==> src/rtl/hazard_scoreboard.sv <==
// Decode-side hazard scoreboard: tracks in-flight writes over DEPTH stages and the mult/div
// busy counter, producing the Decode stall and per-port forwarding selects.
module hazard_scoreboard #(
   parameter int unsigned NUM_RD   = 2,
   parameter int unsigned DEPTH    = 3,
   parameter int unsigned TNEW_W   = 2,
   parameter int unsigned MULT_LAT = 5,
   parameter int unsigned DIV_LAT  = 10,
   parameter int unsigned SEL_W    = $clog2(DEPTH + 1)
) (
   input  logic                      clk_i,
   input  logic                      reset_i,
   input  logic                      issue_valid_i,
   input  logic [NUM_RD*5-1:0]       rs_addr_i,
   input  logic [NUM_RD*TNEW_W-1:0]  tuse_i,
   input  logic [4:0]                dst_addr_i,
   input  logic [TNEW_W-1:0]         dst_tnew_i,
   input  logic                      md_start_i,
   input  logic                      md_is_div_i,
   input  logic                      md_use_i,
   input  logic                      flush_i,
   output logic                      stall_o,
   output logic [NUM_RD*SEL_W-1:0]   fwd_sel_o,
   output logic                      md_busy_o
);

   localparam int unsigned MaxLat = (MULT_LAT > DIV_LAT) ? MULT_LAT : DIV_LAT;
   localparam int unsigned CntW   = $clog2(MaxLat + 1);

   typedef struct packed {
      logic              valid;
      logic [4:0]        dst;
      logic [TNEW_W-1:0] tnew;
   } entry_t;

   entry_t          ent_q [DEPTH];
   entry_t          ent_d [DEPTH];
   logic [CntW-1:0] cnt_q, cnt_d;
   logic            hazard;
   logic            found;
   logic [4:0]      rs;
   logic [TNEW_W-1:0] tu;
   logic            accept;

   // Youngest valid match per port decides both stall and forward select.
   always_comb begin
      hazard    = 1'b0;
      fwd_sel_o = '0;
      found     = 1'b0;
      rs        = '0;
      tu        = '0;
      for (int p = 0; p < int'(NUM_RD); p++) begin
         found = 1'b0;
         rs    = rs_addr_i[5*p +: 5];
         tu    = tuse_i[TNEW_W*p +: TNEW_W];
         for (int k = 0; k < int'(DEPTH); k++) begin
            if (!found && rs != 5'd0 && ent_q[k].valid && ent_q[k].dst == rs) begin
               found = 1'b1;
               if (ent_q[k].tnew > tu) hazard = 1'b1;
               if (ent_q[k].tnew == '0) fwd_sel_o[SEL_W*p +: SEL_W] = SEL_W'(k + 1);
            end
         end
      end
      if (md_use_i && cnt_q != '0) hazard = 1'b1;
      stall_o = issue_valid_i && hazard && !reset_i;
      if (reset_i) fwd_sel_o = '0;
   end

   assign md_busy_o = (cnt_q != '0) && !reset_i;
   assign accept    = issue_valid_i && !stall_o && !flush_i;

   always_comb begin
      ent_d[0] = '0;
      if (accept && dst_addr_i != 5'd0) begin
         ent_d[0].valid = 1'b1;
         ent_d[0].dst   = dst_addr_i;
         ent_d[0].tnew  = dst_tnew_i;
      end
      for (int k = 1; k < int'(DEPTH); k++) begin
         ent_d[k] = ent_q[k-1];
         if (ent_q[k-1].tnew != '0) ent_d[k].tnew = ent_q[k-1].tnew - 1'b1;
      end
      cnt_d = cnt_q;
      if (accept && md_start_i) begin
         cnt_d = md_is_div_i ? CntW'(DIV_LAT) : CntW'(MULT_LAT);
      end else if (cnt_q != '0) begin
         cnt_d = cnt_q - 1'b1;
      end
   end

   always_ff @(posedge clk_i or posedge reset_i) begin
      if (reset_i) begin
         for (int k = 0; k < int'(DEPTH); k++) ent_q[k] <= '0;
         cnt_q <= '0;
      end else begin
         for (int k = 0; k < int'(DEPTH); k++) ent_q[k] <= ent_d[k];
         cnt_q <= cnt_d;
      end
   end

endmodule

==> config.mk <==
export PLATFORM = ihp-sg13g2
export DESIGN_NAME = hazard_scoreboard
export DESIGN_NICKNAME = d
export VERILOG_FILES = /design/src/rtl/hazard_scoreboard.sv
export SDC_FILE = /design/constraint.sdc
export NUM_CORES = 1
export LEC_CHECK = 0
export BUFFER_PORTS_ARGS = -buffer_cell sg13g2_buf_2
export CAP_MARGIN = 20
export CORE_UTILIZATION = 56
export DETAILED_ROUTE_END_ITERATION = 8
export PLACE_DENSITY_LB_ADDON = 0.08
export SLEW_MARGIN = 0
export SYNTH_ARGS = -nofsm -noshare
export SYNTH_HDL_FRONTEND = slang
export SYNTH_SLANG_ARGS = --single-unit
==> constraint.sdc <==
create_clock -name clk_i -period 3.1 [get_ports clk_i]
set_input_delay 0.31 -clock clk_i [delete_from_list [all_inputs] [get_ports clk_i]]
set_output_delay 0.31 -clock clk_i [all_outputs]
set_load 0.02 [all_outputs]
==> ihp-sg13g2_excerpts/config.mk <==
# Some lines of ihp-sg13g2/config.mk
# A value set with ?= is a default, which the design's own settings replace.
export DONT_USE_CELLS += \
sg13g2_lgcp_1 \
sg13g2_sighold \
sg13g2_slgcp_1 \
sg13g2_dfrbp_2
export CORE_MARGIN ?= 17.5
export PLACE_DENSITY ?= 0.65
export MIN_ROUTING_LAYER    ?= Metal2
export MAX_ROUTING_LAYER    ?= Metal5
==> ihp-sg13g2_excerpts/tech.lef <==
# Some lines of ihp-sg13g2/lef/sg13g2_tech.lef
LAYER Metal2
  TYPE ROUTING ;
  DIRECTION VERTICAL ;
  PITCH 0.48 ;
  WIDTH 0.20 ;
END Metal2
LAYER Metal3
  TYPE ROUTING ;
  DIRECTION HORIZONTAL ;
  PITCH 0.42 ;
  WIDTH 0.20 ;
END Metal3
LAYER Metal4
  TYPE ROUTING ;
  DIRECTION VERTICAL ;
  PITCH 0.48 ;
  WIDTH 0.20 ;
END Metal4
LAYER Metal5
  TYPE ROUTING ;
  DIRECTION HORIZONTAL ;
  PITCH 0.42 ;
  WIDTH 0.20 ;
END Metal5
# Some lines of ihp-sg13g2/lef/sg13g2_stdcell.lef
SITE CoreSite
  CLASS CORE ;
  SIZE 0.48 BY 3.78 ;
END CoreSite
==> ihp-sg13g2_excerpts/setRC.tcl <==
# Some lines of ihp-sg13g2/setRC.tcl
# Resistance in kohm and capacitance in pF, per um of wire. Final timing uses extracted values instead.
set_layer_rc -layer Metal2 -resistance 2.53519E-03 -capacitance 1.69121E-04
set_layer_rc -layer Metal3 -resistance 1.54329E-03 -capacitance 1.82832E-04
set_layer_rc -layer Metal4 -resistance 6.31424E-04 -capacitance 1.66454E-04
set_layer_rc -layer Metal5 -resistance 6.84051E-04 -capacitance 8.57431E-05
set_wire_rc -signal -resistance 2.07259E-03 -capacitance 1.73072E-04
set_wire_rc -clock -resistance 2.48603E-03 -capacitance 1.44812E-04
==> ihp-sg13g2_excerpts/cells.lib <==
/* Excerpt of the cell library that the flow read, with its values unchanged. It holds, for a
   selection of cell families, the type with the most total area after synthesis of run 1. It also
   covers part of the worst setup path after synthesis of run 1. Delay tables are given for some
   arcs of that path. Where several tables fit an arc's edges, the slowest sets its delay; tables
   that set no delay on this path are left out. The other tables are samples, cut to their first
   index points. Other cells, attributes and tables are omitted. */
/* ihp-sg13g2/lib/sg13g2_stdcell_typ_1p20V_25C.lib */
library (sg13g2_stdcell_typ_1p20V_25C) {
  delay_model : table_lookup;
  capacitive_load_unit (1,pf);
  leakage_power_unit : "1pW";
  time_unit : "1ns";
  voltage_unit : "1V";
  nom_temperature : 25;
  nom_voltage : 1.2;
  operating_conditions (sg13g2_stdcell_typ_1p20V_25C) {
    process : 1;
    temperature : 25;
    voltage : 1.2;
  }
  power_lut_template (POWER_7x7ds1) {
    variable_1 : input_transition_time;
    variable_2 : total_output_net_capacitance;
  }
  lu_table_template (TIMING_DELAY_7x7ds1) {
    variable_1 : input_net_transition;
    variable_2 : total_output_net_capacitance;
  }
  power_lut_template (passive_POWER_7x1ds1) {
    variable_1 : input_transition_time;
  }
  cell (sg13g2_and2_1) {
    area : 9.072;
    cell_leakage_power : 137.61;
    pin (X) {
      direction : "output";
      function : "(A*B)";
    }
    pin (A) {
      direction : "input";
      capacitance : 0.00254256;
    }
    pin (B) {
      direction : "input";
      capacitance : 0.00253612;
    }
  }
  cell (sg13g2_dfrbpq_1) {
    area : 48.9888;
    cell_leakage_power : 510.516;
    pin (Q) {
      direction : "output";
      function : "IQ";
    }
    pin (CLK) {
      direction : "input";
      capacitance : 0.00276968;
      internal_power () {
        rise_power (passive_POWER_7x1ds1) {
          index_1 ("0.0186, 0.0966, 0.174");
          values ( \
            "0.0110468, 0.0106605, 0.0106869" \
          );
        }
      }
    }
    pin (D) {
      direction : "input";
      capacitance : 0.00141962;
    }
    pin (RESET_B) {
      direction : "input";
      capacitance : 0.00508666;
    }
    ff (IQ,IQN) {
      clear : "RESET_B'";
      clocked_on : "CLK";
      next_state : "D";
    }
  }
  cell (sg13g2_mux2_1) {
    area : 18.144;
    cell_leakage_power : 246.339;
    pin (X) {
      direction : "output";
      function : "(!S*A0)+(S*A1)";
    }
    pin (A0) {
      direction : "input";
      capacitance : 0.00278055;
    }
    pin (A1) {
      direction : "input";
      capacitance : 0.00288461;
    }
    pin (S) {
      direction : "input";
      capacitance : 0.00505031;
    }
  }
  cell (sg13g2_nor3_1) {
    area : 9.072;
    pin (Y) {
      direction : "output";
      function : "!(A+B+C)";
      timing () {
        related_pin : "C";
        timing_sense : negative_unate;
        timing_type : combinational;
        cell_rise (TIMING_DELAY_7x7ds1) {
          index_1 ("0.0186, 0.0966, 0.174, 0.3294, 0.6408, 1.263, 2.5074");
          index_2 ("0.001, 0.0234, 0.039, 0.0648, 0.108, 0.18, 0.3");
          values ( \
            "0.05497, 0.255903, 0.392517, 0.618077, 0.995398, 1.62475, 2.67217", \
            "0.079928, 0.28532, 0.42247, 0.648649, 1.02742, 1.6559, 2.70405", \
            "0.0963977, 0.315647, 0.452484, 0.678887, 1.0568, 1.68655, 2.73439", \
            "0.11943, 0.375461, 0.516709, 0.74326, 1.12112, 1.75048, 2.79877", \
            "0.152682, 0.473243, 0.633798, 0.873176, 1.25466, 1.88333, 2.93113", \
            "0.200094, 0.611651, 0.809913, 1.09075, 1.50509, 2.14683, 3.19143", \
            "0.268871, 0.802406, 1.05985, 1.41127, 1.91209, 2.6306, 3.7215" \
          );
        }
      }
    }
    pin (A) {
      direction : "input";
      capacitance : 0.00301098;
    }
    pin (B) {
      direction : "input";
      capacitance : 0.00302226;
    }
    pin (C) {
      direction : "input";
      capacitance : 0.00289876;
    }
  }
  cell (sg13g2_nor4_2) {
    area : 21.7728;
    cell_leakage_power : 199.535;
    pin (Y) {
      direction : "output";
      function : "!(A+B+C+D)";
    }
    pin (A) {
      direction : "input";
      capacitance : 0.00575888;
    }
    pin (B) {
      direction : "input";
      capacitance : 0.00571716;
    }
    pin (C) {
      direction : "input";
      capacitance : 0.00567206;
    }
    pin (D) {
      direction : "input";
      capacitance : 0.00553397;
    }
  }
  cell (sg13g2_xor2_1) {
    area : 14.5152;
    cell_leakage_power : 184.817;
    pin (X) {
      direction : "output";
      function : "(A^B)";
      timing () {
        related_pin : "A";
        timing_sense : positive_unate;
        timing_type : combinational;
        when : "!B";
        cell_fall (TIMING_DELAY_7x7ds1) {
          index_1 ("0.0186, 0.0966, 0.174, 0.3294, 0.6408, 1.263, 2.5074");
          index_2 ("0.001, 0.0234, 0.039, 0.0648, 0.108, 0.18, 0.3");
          values ( \
            "0.0876569, 0.14919, 0.184604, 0.242274, 0.338195, 0.498148, 0.764441", \
            "0.116582, 0.179129, 0.214719, 0.272396, 0.368409, 0.528318, 0.794548", \
            "0.136023, 0.200303, 0.236138, 0.293985, 0.390034, 0.549977, 0.81617", \
            "0.163493, 0.231387, 0.267732, 0.325972, 0.422253, 0.582286, 0.848592", \
            "0.200369, 0.275194, 0.312101, 0.370525, 0.467085, 0.627113, 0.893646", \
            "0.24492, 0.331652, 0.371307, 0.431074, 0.527331, 0.686868, 0.953072", \
            "0.297372, 0.403567, 0.447461, 0.510673, 0.610219, 0.771022, 1.03849" \
          );
        }
      }
      internal_power () {
        related_pin : "B";
        rise_power (POWER_7x7ds1) {
          index_1 ("0.0186, 0.0966");
          index_2 ("0.001, 0.0234");
          values ( \
            "0.00742155, 0.00698425", \
            "0.00669373, 0.00663575" \
          );
        }
      }
    }
    pin (A) {
      direction : "input";
      capacitance : 0.00574527;
    }
    pin (B) {
      direction : "input";
      capacitance : 0.00513561;
    }
  }
}
Use of the excerpt's cells after synthesis of run 1
Instances and area: dfrbpq_1 (count 28, area of all instances 1371.7 µm²); xor2_1 (count 20, area of all instances 290.3 µm²); mux2_1 (count 6, area of all instances 108.9 µm²); nor4_2 (count 5, area of all instances 108.9 µm²); and2_1 (count 10, area of all instances 90.7 µm²); nor3_1 (count 5, area of all instances 45.4 µm²); other types (24) (count 97, area of all instances 968.7 µm²); total (count 171, area of all instances 2984.5 µm²).

Worst setup path after synthesis of run 1, arc by arc
OpenSTA, ideal clock, no wires.

Kind: in2out. Input arrival: 0.3100 ns.

Arc by arc: xor2_1 (pins A -> X, edge in and out fall -> fall, slew at the input 0.0000 ns, fanout 1, load 0.0058 pF, cell delay 0.0940 ns, arrival at the output 0.4040 ns); nor4_2 (pins A -> Y, edge in and out fall -> rise, slew at the input 0.0601 ns, fanout 2, load 0.0062 pF, cell delay 0.1562 ns, arrival at the output 0.5602 ns); nand3_1 (pins C -> Y, edge in and out rise -> fall, slew at the input 0.1173 ns, fanout 1, load 0.0028 pF, cell delay 0.0991 ns, arrival at the output 0.6593 ns); nor3_1 (pins C -> Y, edge in and out fall -> rise, slew at the input 0.0557 ns, fanout 2, load 0.0060 pF, cell delay 0.1118 ns, arrival at the output 0.7711 ns); mux2_2 (pins A0 -> X, edge in and out rise -> rise, slew at the input 0.1177 ns, fanout 1, load 0.0029 pF, cell delay 0.1385 ns, arrival at the output 0.9095 ns); inv_1 (pins A -> Y, edge in and out rise -> fall, slew at the input 0.0310 ns, fanout 1, load 0.0027 pF, cell delay 0.0274 ns, arrival at the output 0.9369 ns); nor4_1 (pins D -> Y, edge in and out fall -> rise, slew at the input 0.0177 ns, fanout 1, load 0.0200 pF, cell delay 0.2995 ns, arrival at the output 1.2364 ns).

Arrival: 1.2364 ns. Data required time: 2.7900 ns. Setup slack: 1.5536 ns.

==> flow_metrics.env, run 1 <==
export IMPL_place_inst=208
export IMPL_fin_cells=213
export IMPL_netlist_instances=171
export IMPL_fanout_violations=0
export IMPL_worst_endpoint_arrival_ns=1.47
export IMPL_max_stage_delay_ns=0.22
export IMPL_synth_area_um2=2980
export IMPL_grtUsagemetal3_pct=10.6
export IMPL_grt_pass1_vias=1405
export IMPL_busiest_layer="Metal2"
export IMPL_drtIter0Drc=72
export IMPL_cts_resized=0
export IMPL_whs_ns=0.221
export IMPL_overflow=0
export IMPL_viasPerCell=6.22
export IMPL_antenna_found_initial=0
export IMPL_die_h_um=108
export IMPL_insertion_delay_ns=0.20
export IMPL_fill_cells=261
export IMPL_vias=1325
export IMPL_required_ns=2.79
export IMPL_cts_tree="done"
export IMPL_cap_violations=0
export IMPL_drt_first_pass_iters=4
export IMPL_ys_warn_count=1
export IMPL_num_rows=18
export IMPL_crit_buf_inv=1
export IMPL_fmax_mhz=561
export IMPL_ys_seq_area_share_pct=46.0
export IMPL_grtUsagemetal4_pct=0.0405
export IMPL_synth_common_cells="dfrbpq_1 (28), xor2_1 (20), nor2_1 (11)"
export IMPL_ys_ff_latch=28
export IMPL_drive_above_1_share_pct=23.9
export IMPL_crit_type="reg2out"
export IMPL_endpoint_kind="output port"
export IMPL_min_from="ent_d[7]$_DFF_PP0_"
export IMPL_nets=243
export IMPL_clock_skew_ns=0.00797
export IMPL_h_tree_depth=2
export IMPL_setup_worst_path_start_class="flip-flop"
export IMPL_gp_congestion=0.507
export IMPL_route_detailed_drc=0
export IMPL_clk_pin_slew_worst_paths_ns=0.05
export IMPL_grt_use_total_pct=6.61
export IMPL_cts_setup_buffers=0
export IMPL_synth_main_ff_cell="dfrbpq_1"
export IMPL_cts_made_buffers=5
export IMPL_grt_pass1_wl_um=8770
export IMPL_hold_buffers=0
export IMPL_grt_max_degree=9
export IMPL_powerDensity_nw_per_um2=256
export IMPL_place_area_um2=3310
export IMPL_metal2_usage_pct=16.6
export IMPL_r2r_start="ent_d[13]$_DFF_PP0_"
export IMPL_relSlewSlack_pct=87.9
export IMPL_hold_violations=0
export IMPL_synth_area_leader_cell="dfrbpq_1"
export IMPL_n_tap_cell=0
export IMPL_ir_drop_uv=2270
export IMPL_setup_viol=0
export IMPL_fin_tns_setup_ns=0
export IMPL_period_share_pct=57.5
export IMPL_dieWidth_um=108
export IMPL_die_area_um2=11700
export IMPL_r2r_slack_ns=1.58
export IMPL_period_minus_slack_ns=1.78
export IMPL_cts_sinks=28
export IMPL_synth_nets=199
export IMPL_io_pins=34
export IMPL_crit_chain="xor2_1, or4_1, nor3_1, a221oi_1, o21ai_1, o21ai_1, nor2_1, buf_2"
export IMPL_grt_setup_unrepaired="false"
export IMPL_io_buffers=33
export IMPL_worst_slew_pin_slew_ns=0.304
export IMPL_antenna_left=0
export IMPL_crit_top_cell="o21ai_1"
export IMPL_finalMaxSlewViolations=0
export IMPL_post_drt_wl_per_cell_um=25.5
export IMPL_cts_buffer_depth=2
export IMPL_hold_path_class="reg2reg"
export IMPL_coreArea_um2=4930
export IMPL_area_growth_pct=13.4
export IMPL_synthTopCellsByArea="dfrbpq_1 (46%), xor2_1 (9.7%), xnor2_1 (4.9%)"
export IMPL_synth_cell_types=30
export IMPL_wirelength_um=5420
export IMPL_start_util_pct=60.5
export IMPL_crit_family="simple AND/OR/NAND/NOR gates"
export IMPL_yosysMostFrequentCell="dfrbpq_1"
export IMPL_cp_slowest_cell="or4_1"
export IMPL_final_area_um2=3390
export IMPL_synth_top_area_share_pct=46.0
export IMPL_startpoint="ent_d[14]$_DFF_PP0_"
export IMPL_cp_max_fo=3
export IMPL_dp_hpwl_um=4470
export IMPL_p_leak_nw=110
export IMPL_status="completed"
export IMPL_postSynthAreaPerCell_um2=17.5
export IMPL_cts_root_buffer="buf_4"
export IMPL_diodes=0
-- worst reg2reg max path, stage delays in order (launching register included) --
cell and delay (ns):
dfrbpq_1 0.24, xor2_1 0.18, or4_1 0.11, nor3_1 0.06, a221oi_1 0.17, o21ai_1 0.13, o21ai_1 0.29, mux2_1 0.23
-- per-layer routing --
metal / wire length (um) / part of all wire [%]
Metal2: 2840 / 52
Metal3: 2390 / 44
Metal4: 178 / 3.3
Metal5: 23 / 0.42
-- placed cells by master, fill, tap and decap left out, types with 2 or more instances in the layout --
cell type	instances
nand3_1	3
a21oi_1	6
buf_2	33
a22oi_1	5
nor4_1	5
nor2b_2	2
nor2b_1	7
mux2_2	2
buf_1	4
and2_1	10
nand2b_1	6
o21ai_1	8
buf_4	5
nor3_1	5
or2_2	2
nand2_1	5
inv_1	10
dfrbpq_1	28
nor2_1	11
and3_1	4
nand4_1	2
mux2_1	6
xnor2_1	10
xor2_1	20
or2_1	2
nor4_2	5
-- worst paths after layout --
check                                       end  cells past startpoint
max                                     stall_o                      8
max in group asynchronous   ent_d[15]$_DFF_PP0_                      4
min in group asynchronous    ent_d[5]$_DFF_PP0_                      3
max reg2reg                cnt_q[0]$_DFFE_PP0P_                      7
min                          ent_q[7]$_DFF_PP0_                      0
min reg2reg                  ent_q[7]$_DFF_PP0_                      0
-- state kept, by name, summed over array words and instances, names as in the netlist --
signal,cells
ent_q,12
cnt_q,4
ent_d,12
-- metrics by stage --
stage	utilization [%]	power, mW	worst slack, ns
3_5_place_dp	67.2	0.735	1.35
6_report	68.7	0.865	1.32
2_1_floorplan	-	0.685	1.55
3_3_place_gp	67.2	0.728	1.35
4_1_cts	68.7	0.866	1.33
5_1_grt	68.7	0.898	1.11
-- kinds of logic (layout without fill, tap and decap cells) --
family,count (synthesis),count (layout),synth area share [%]
and+or+nand+nor,73,73,25.2
xor gates and xnor gates,30,30,14.6
DFF,28,28,46.0
AOI/OAI and AO/OA,22,22,7.47
buffers and inverters,10,52,1.82
muxes,8,8,4.99
-- power breakdown --
part,switching (mW),internal (mW)
sequential,0.0268,0.548
clock,0.0766,0.0598
combinational,0.0723,0.0815
-- layout make-up --
class | count | area, um2 | share of cell area [%]
Multi-Input combinational cell | 133 | 1560 | 46.0
Sequential cell | 28 | 1370 | 40.5
Timing Repair Buffer | 37 | 328 | 9.70
Clock buffer | 5 | 72.6 | 2.14
Inverter | 10 | 54.4 | 1.61
Note: power is estimated with default switching activity, not from simulation.
==> run 2: changes to the inputs <==
--- a/config.mk
+++ b/config.mk
@@ -5,6 +5,7 @@
 export SDC_FILE = /design/constraint.sdc
 export NUM_CORES = 1
 export LEC_CHECK = 0
+export ABC_AREA = 1
 export BUFFER_PORTS_ARGS = -buffer_cell sg13g2_buf_2
 export CAP_MARGIN = 20
 export CORE_UTILIZATION = 56
==> constraint.sdc (replaced) <==
create_clock -name clk_i -period 1.75 [get_ports clk_i]
set_input_delay 0.175 -clock clk_i [delete_from_list [all_inputs] [get_ports clk_i]]
set_output_delay 0.175 -clock clk_i [all_outputs]
set_load 0.02 [all_outputs]
==> flow_metrics.env, run 2 <==
export IMPL_place_ws_ns=0.354
export IMPL_hold_buffers=0
export IMPL_final_common_cell="nor2_1"
export IMPL_dp_hpwl_um=5180
export IMPL_relSlewSlack_pct=90.7
export IMPL_overflow=0
export IMPL_dieWidth_um=113
export IMPL_finalMaxSlewViolations=0
export IMPL_finalPower_mw=1.50
export IMPL_synthTopCellsByArea="dfrbpq_1 (40%), xnor2_1 (8.9%), nor2_1 (8.5%)"
export IMPL_h_tree_depth=2
export IMPL_wirelength_um=6070
export IMPL_period_minus_slack_ns=1.56
export IMPL_antenna_left=0
export IMPL_ys_ff_latch=28
export IMPL_synth_compound_area_share_pct=6.56
export IMPL_cts_made_buffers=5
export IMPL_status="completed"
export IMPL_cap_violations=0
export IMPL_insertion_delay_ns=0.19
export IMPL_worst_slack_ns=0.190
export IMPL_cts_sinks=28
export IMPL_grtUsagemetal3_pct=11.6
export IMPL_clk_pin_slew_worst_paths_ns=0.05
export IMPL_synth_simple_area_share_pct=35.6
export IMPL_synth_nets=292
export IMPL_cts_resized=0
export IMPL_most_common_layout_cells="nor2_1 (40), nand2_1 (39), inv_1 (34)"
export IMPL_cts_buffer_depth=2
export IMPL_start_util_pct=58.3
export IMPL_grt_max_degree=9
export IMPL_metal2_usage_pct=17.6
export IMPL_hold_path_class="in2reg"
export IMPL_r2r_start="ent_d[10]$_DFF_PP0_"
export IMPL_synth_common_cells="nor2_1 (40), nand2_1 (39), inv_1 (34)"
export IMPL_fill_cells=325
export IMPL_cts_tree="done"
export IMPL_die_area_um2=12800
export IMPL_grt_setup_unrepaired="false"
export IMPL_antenna_found_initial=0
export IMPL_period_share_pct=89.2
export IMPL_synth_main_ff_cell="dfrbpq_1"
export IMPL_postSynthAreaPerCell_um2=13.0
export IMPL_fmax_mhz=641
export IMPL_vias=1620
export IMPL_io_buffers=33
export IMPL_ir_drop_uv=6280
export IMPL_busiest_layer="Metal2"
export IMPL_route_detailed_drc=0
export IMPL_io_pins=34
export IMPL_synth_xor_area_share_pct=10.2
export IMPL_die_h_um=113
export IMPL_drt_first_pass_iters=4
export IMPL_muxShareOfSynthArea_pct=0
export IMPL_fanout_violations=0
export IMPL_crit_type="reg2out"
export IMPL_worst_slew_pin_slew_ns=0.233
export IMPL_ys_warn_count=1
export IMPL_diodes=0
export IMPL_synth_top_area_share_pct=40.0
export IMPL_area_growth_pct=11.7
export IMPL_grt_pass1_vias=1698
export IMPL_nets=336
export IMPL_cts_root_buffer="buf_4"
export IMPL_hold_violations=0
export IMPL_required_ns=1.57
export IMPL_setup_viol=0
export IMPL_setup_worst_path_start_class="flip-flop"
export IMPL_grtUsagemetal4_pct=0
export IMPL_gp_congestion=0.491
export IMPL_ys_seq_area_share_pct=40.0
export IMPL_synth_cell_types=22
export IMPL_cts_setup_buffers=0
export IMPL_viasPerCell=5.29
export IMPL_fin_tns_setup_ns=0
export IMPL_min_from="dst_tnew_i[1]"
export IMPL_grt_pass1_wl_um=9960
export IMPL_n_tap_cell=0
export IMPL_synth_comb_area_leader="simple AND/OR/NAND/NOR gates"
export IMPL_synth_area_leader_cell="dfrbpq_1"
export IMPL_clock_skew_ns=0.00286
export IMPL_netlist_instances=264
export IMPL_worst_endpoint_arrival_ns=1.39
export IMPL_coreArea_um2=5880
export IMPL_startpoint="ent_d[10]$_DFF_PP0_"
export IMPL_drive_above_1_share_pct=24.2
export IMPL_p_leak_nw=143
export IMPL_post_drt_wl_per_cell_um=19.8
export IMPL_num_rows=20
export IMPL_endpoint_kind="output port"
export IMPL_grt_use_total_pct=7.13
export IMPL_drtIter0Drc=100
export IMPL_cp_max_fo=5
export IMPL_synth_area_um2=3430
export IMPL_powerDensity_nw_per_um2=391
export IMPL_yosysMostFrequentCell="nor2_1"
[run 2: layout make-up]
class | instances | area (um2) | share of cell area (%)
inverter | 44 | 265 | 6.92
multi-input combinational | 192 | 1790 | 46.8
timing repair buffer | 37 | 328 | 8.57
clock buffer | 5 | 72.6 | 1.89
sequential | 28 | 1370 | 35.8
[run 2: cells by family after synthesis]
kind of cell,after synthesis
flip-flops,28
XOR/XNOR,24
AND/OR/NAND/NOR,144
AO/OA/AOI/OAI,24
buffers and inverters,44
[run 2: report_power, final]
part	internal (mW)	total (mW)	switching, mW
clock	0.106	0.232	0.126
combinational	0.123	0.270	0.148
sequential	0.956	0.994	0.0381
total	1.18	1.50	0.312
[run 2: metrics by stage]
step	hold WS, ns	utilization (%)	cells	cell area (um2)
after floorplan	0.193	-	264	3430
after global placement	0.199	63.9	301	3760
after detailed placement	0.211	63.9	301	3760
after CTS	0.121	65.2	306	3830
after global routing	0.120	65.2	306	3830
final	0.130	65.2	306	3830
[run 2: worst paths after layout]
kind	end	slack [ns]	cells after the start
min in group asynchronous	ent_q[17]$_DFF_PP0_	0.28	2
max in group asynchronous	ent_q[3]$_DFF_PP0_	1.02	4
worst min-delay path	ent_q[17]$_DFF_PP0_	0.13	2
worst max register to register	cnt_q[3]$_DFFE_PP0P_	0.38	14
worst max-delay path	fwd_sel_o[3]	0.19	9
worst min register to register	ent_d[7]$_DFF_PP0_	0.22	0
[run 2: metal layers]
metal	wire length, um	up-vias
Metal3	2860	18
Metal4	97	0
Metal1	-	921
Metal2	3110	681
Metal5	0	-
[run 2: critical path, cell delays in order, from the launching register on]
cell and delay (ns):
dfrbpq_1 0.26, inv_2 0.07, nand2_2 0.04, nand3_1 0.10, nor2_2 0.10, nand3_1 0.15
nand2b_1 0.09, nand3_1 0.15, a21oi_1 0.11, buf_2 0.11
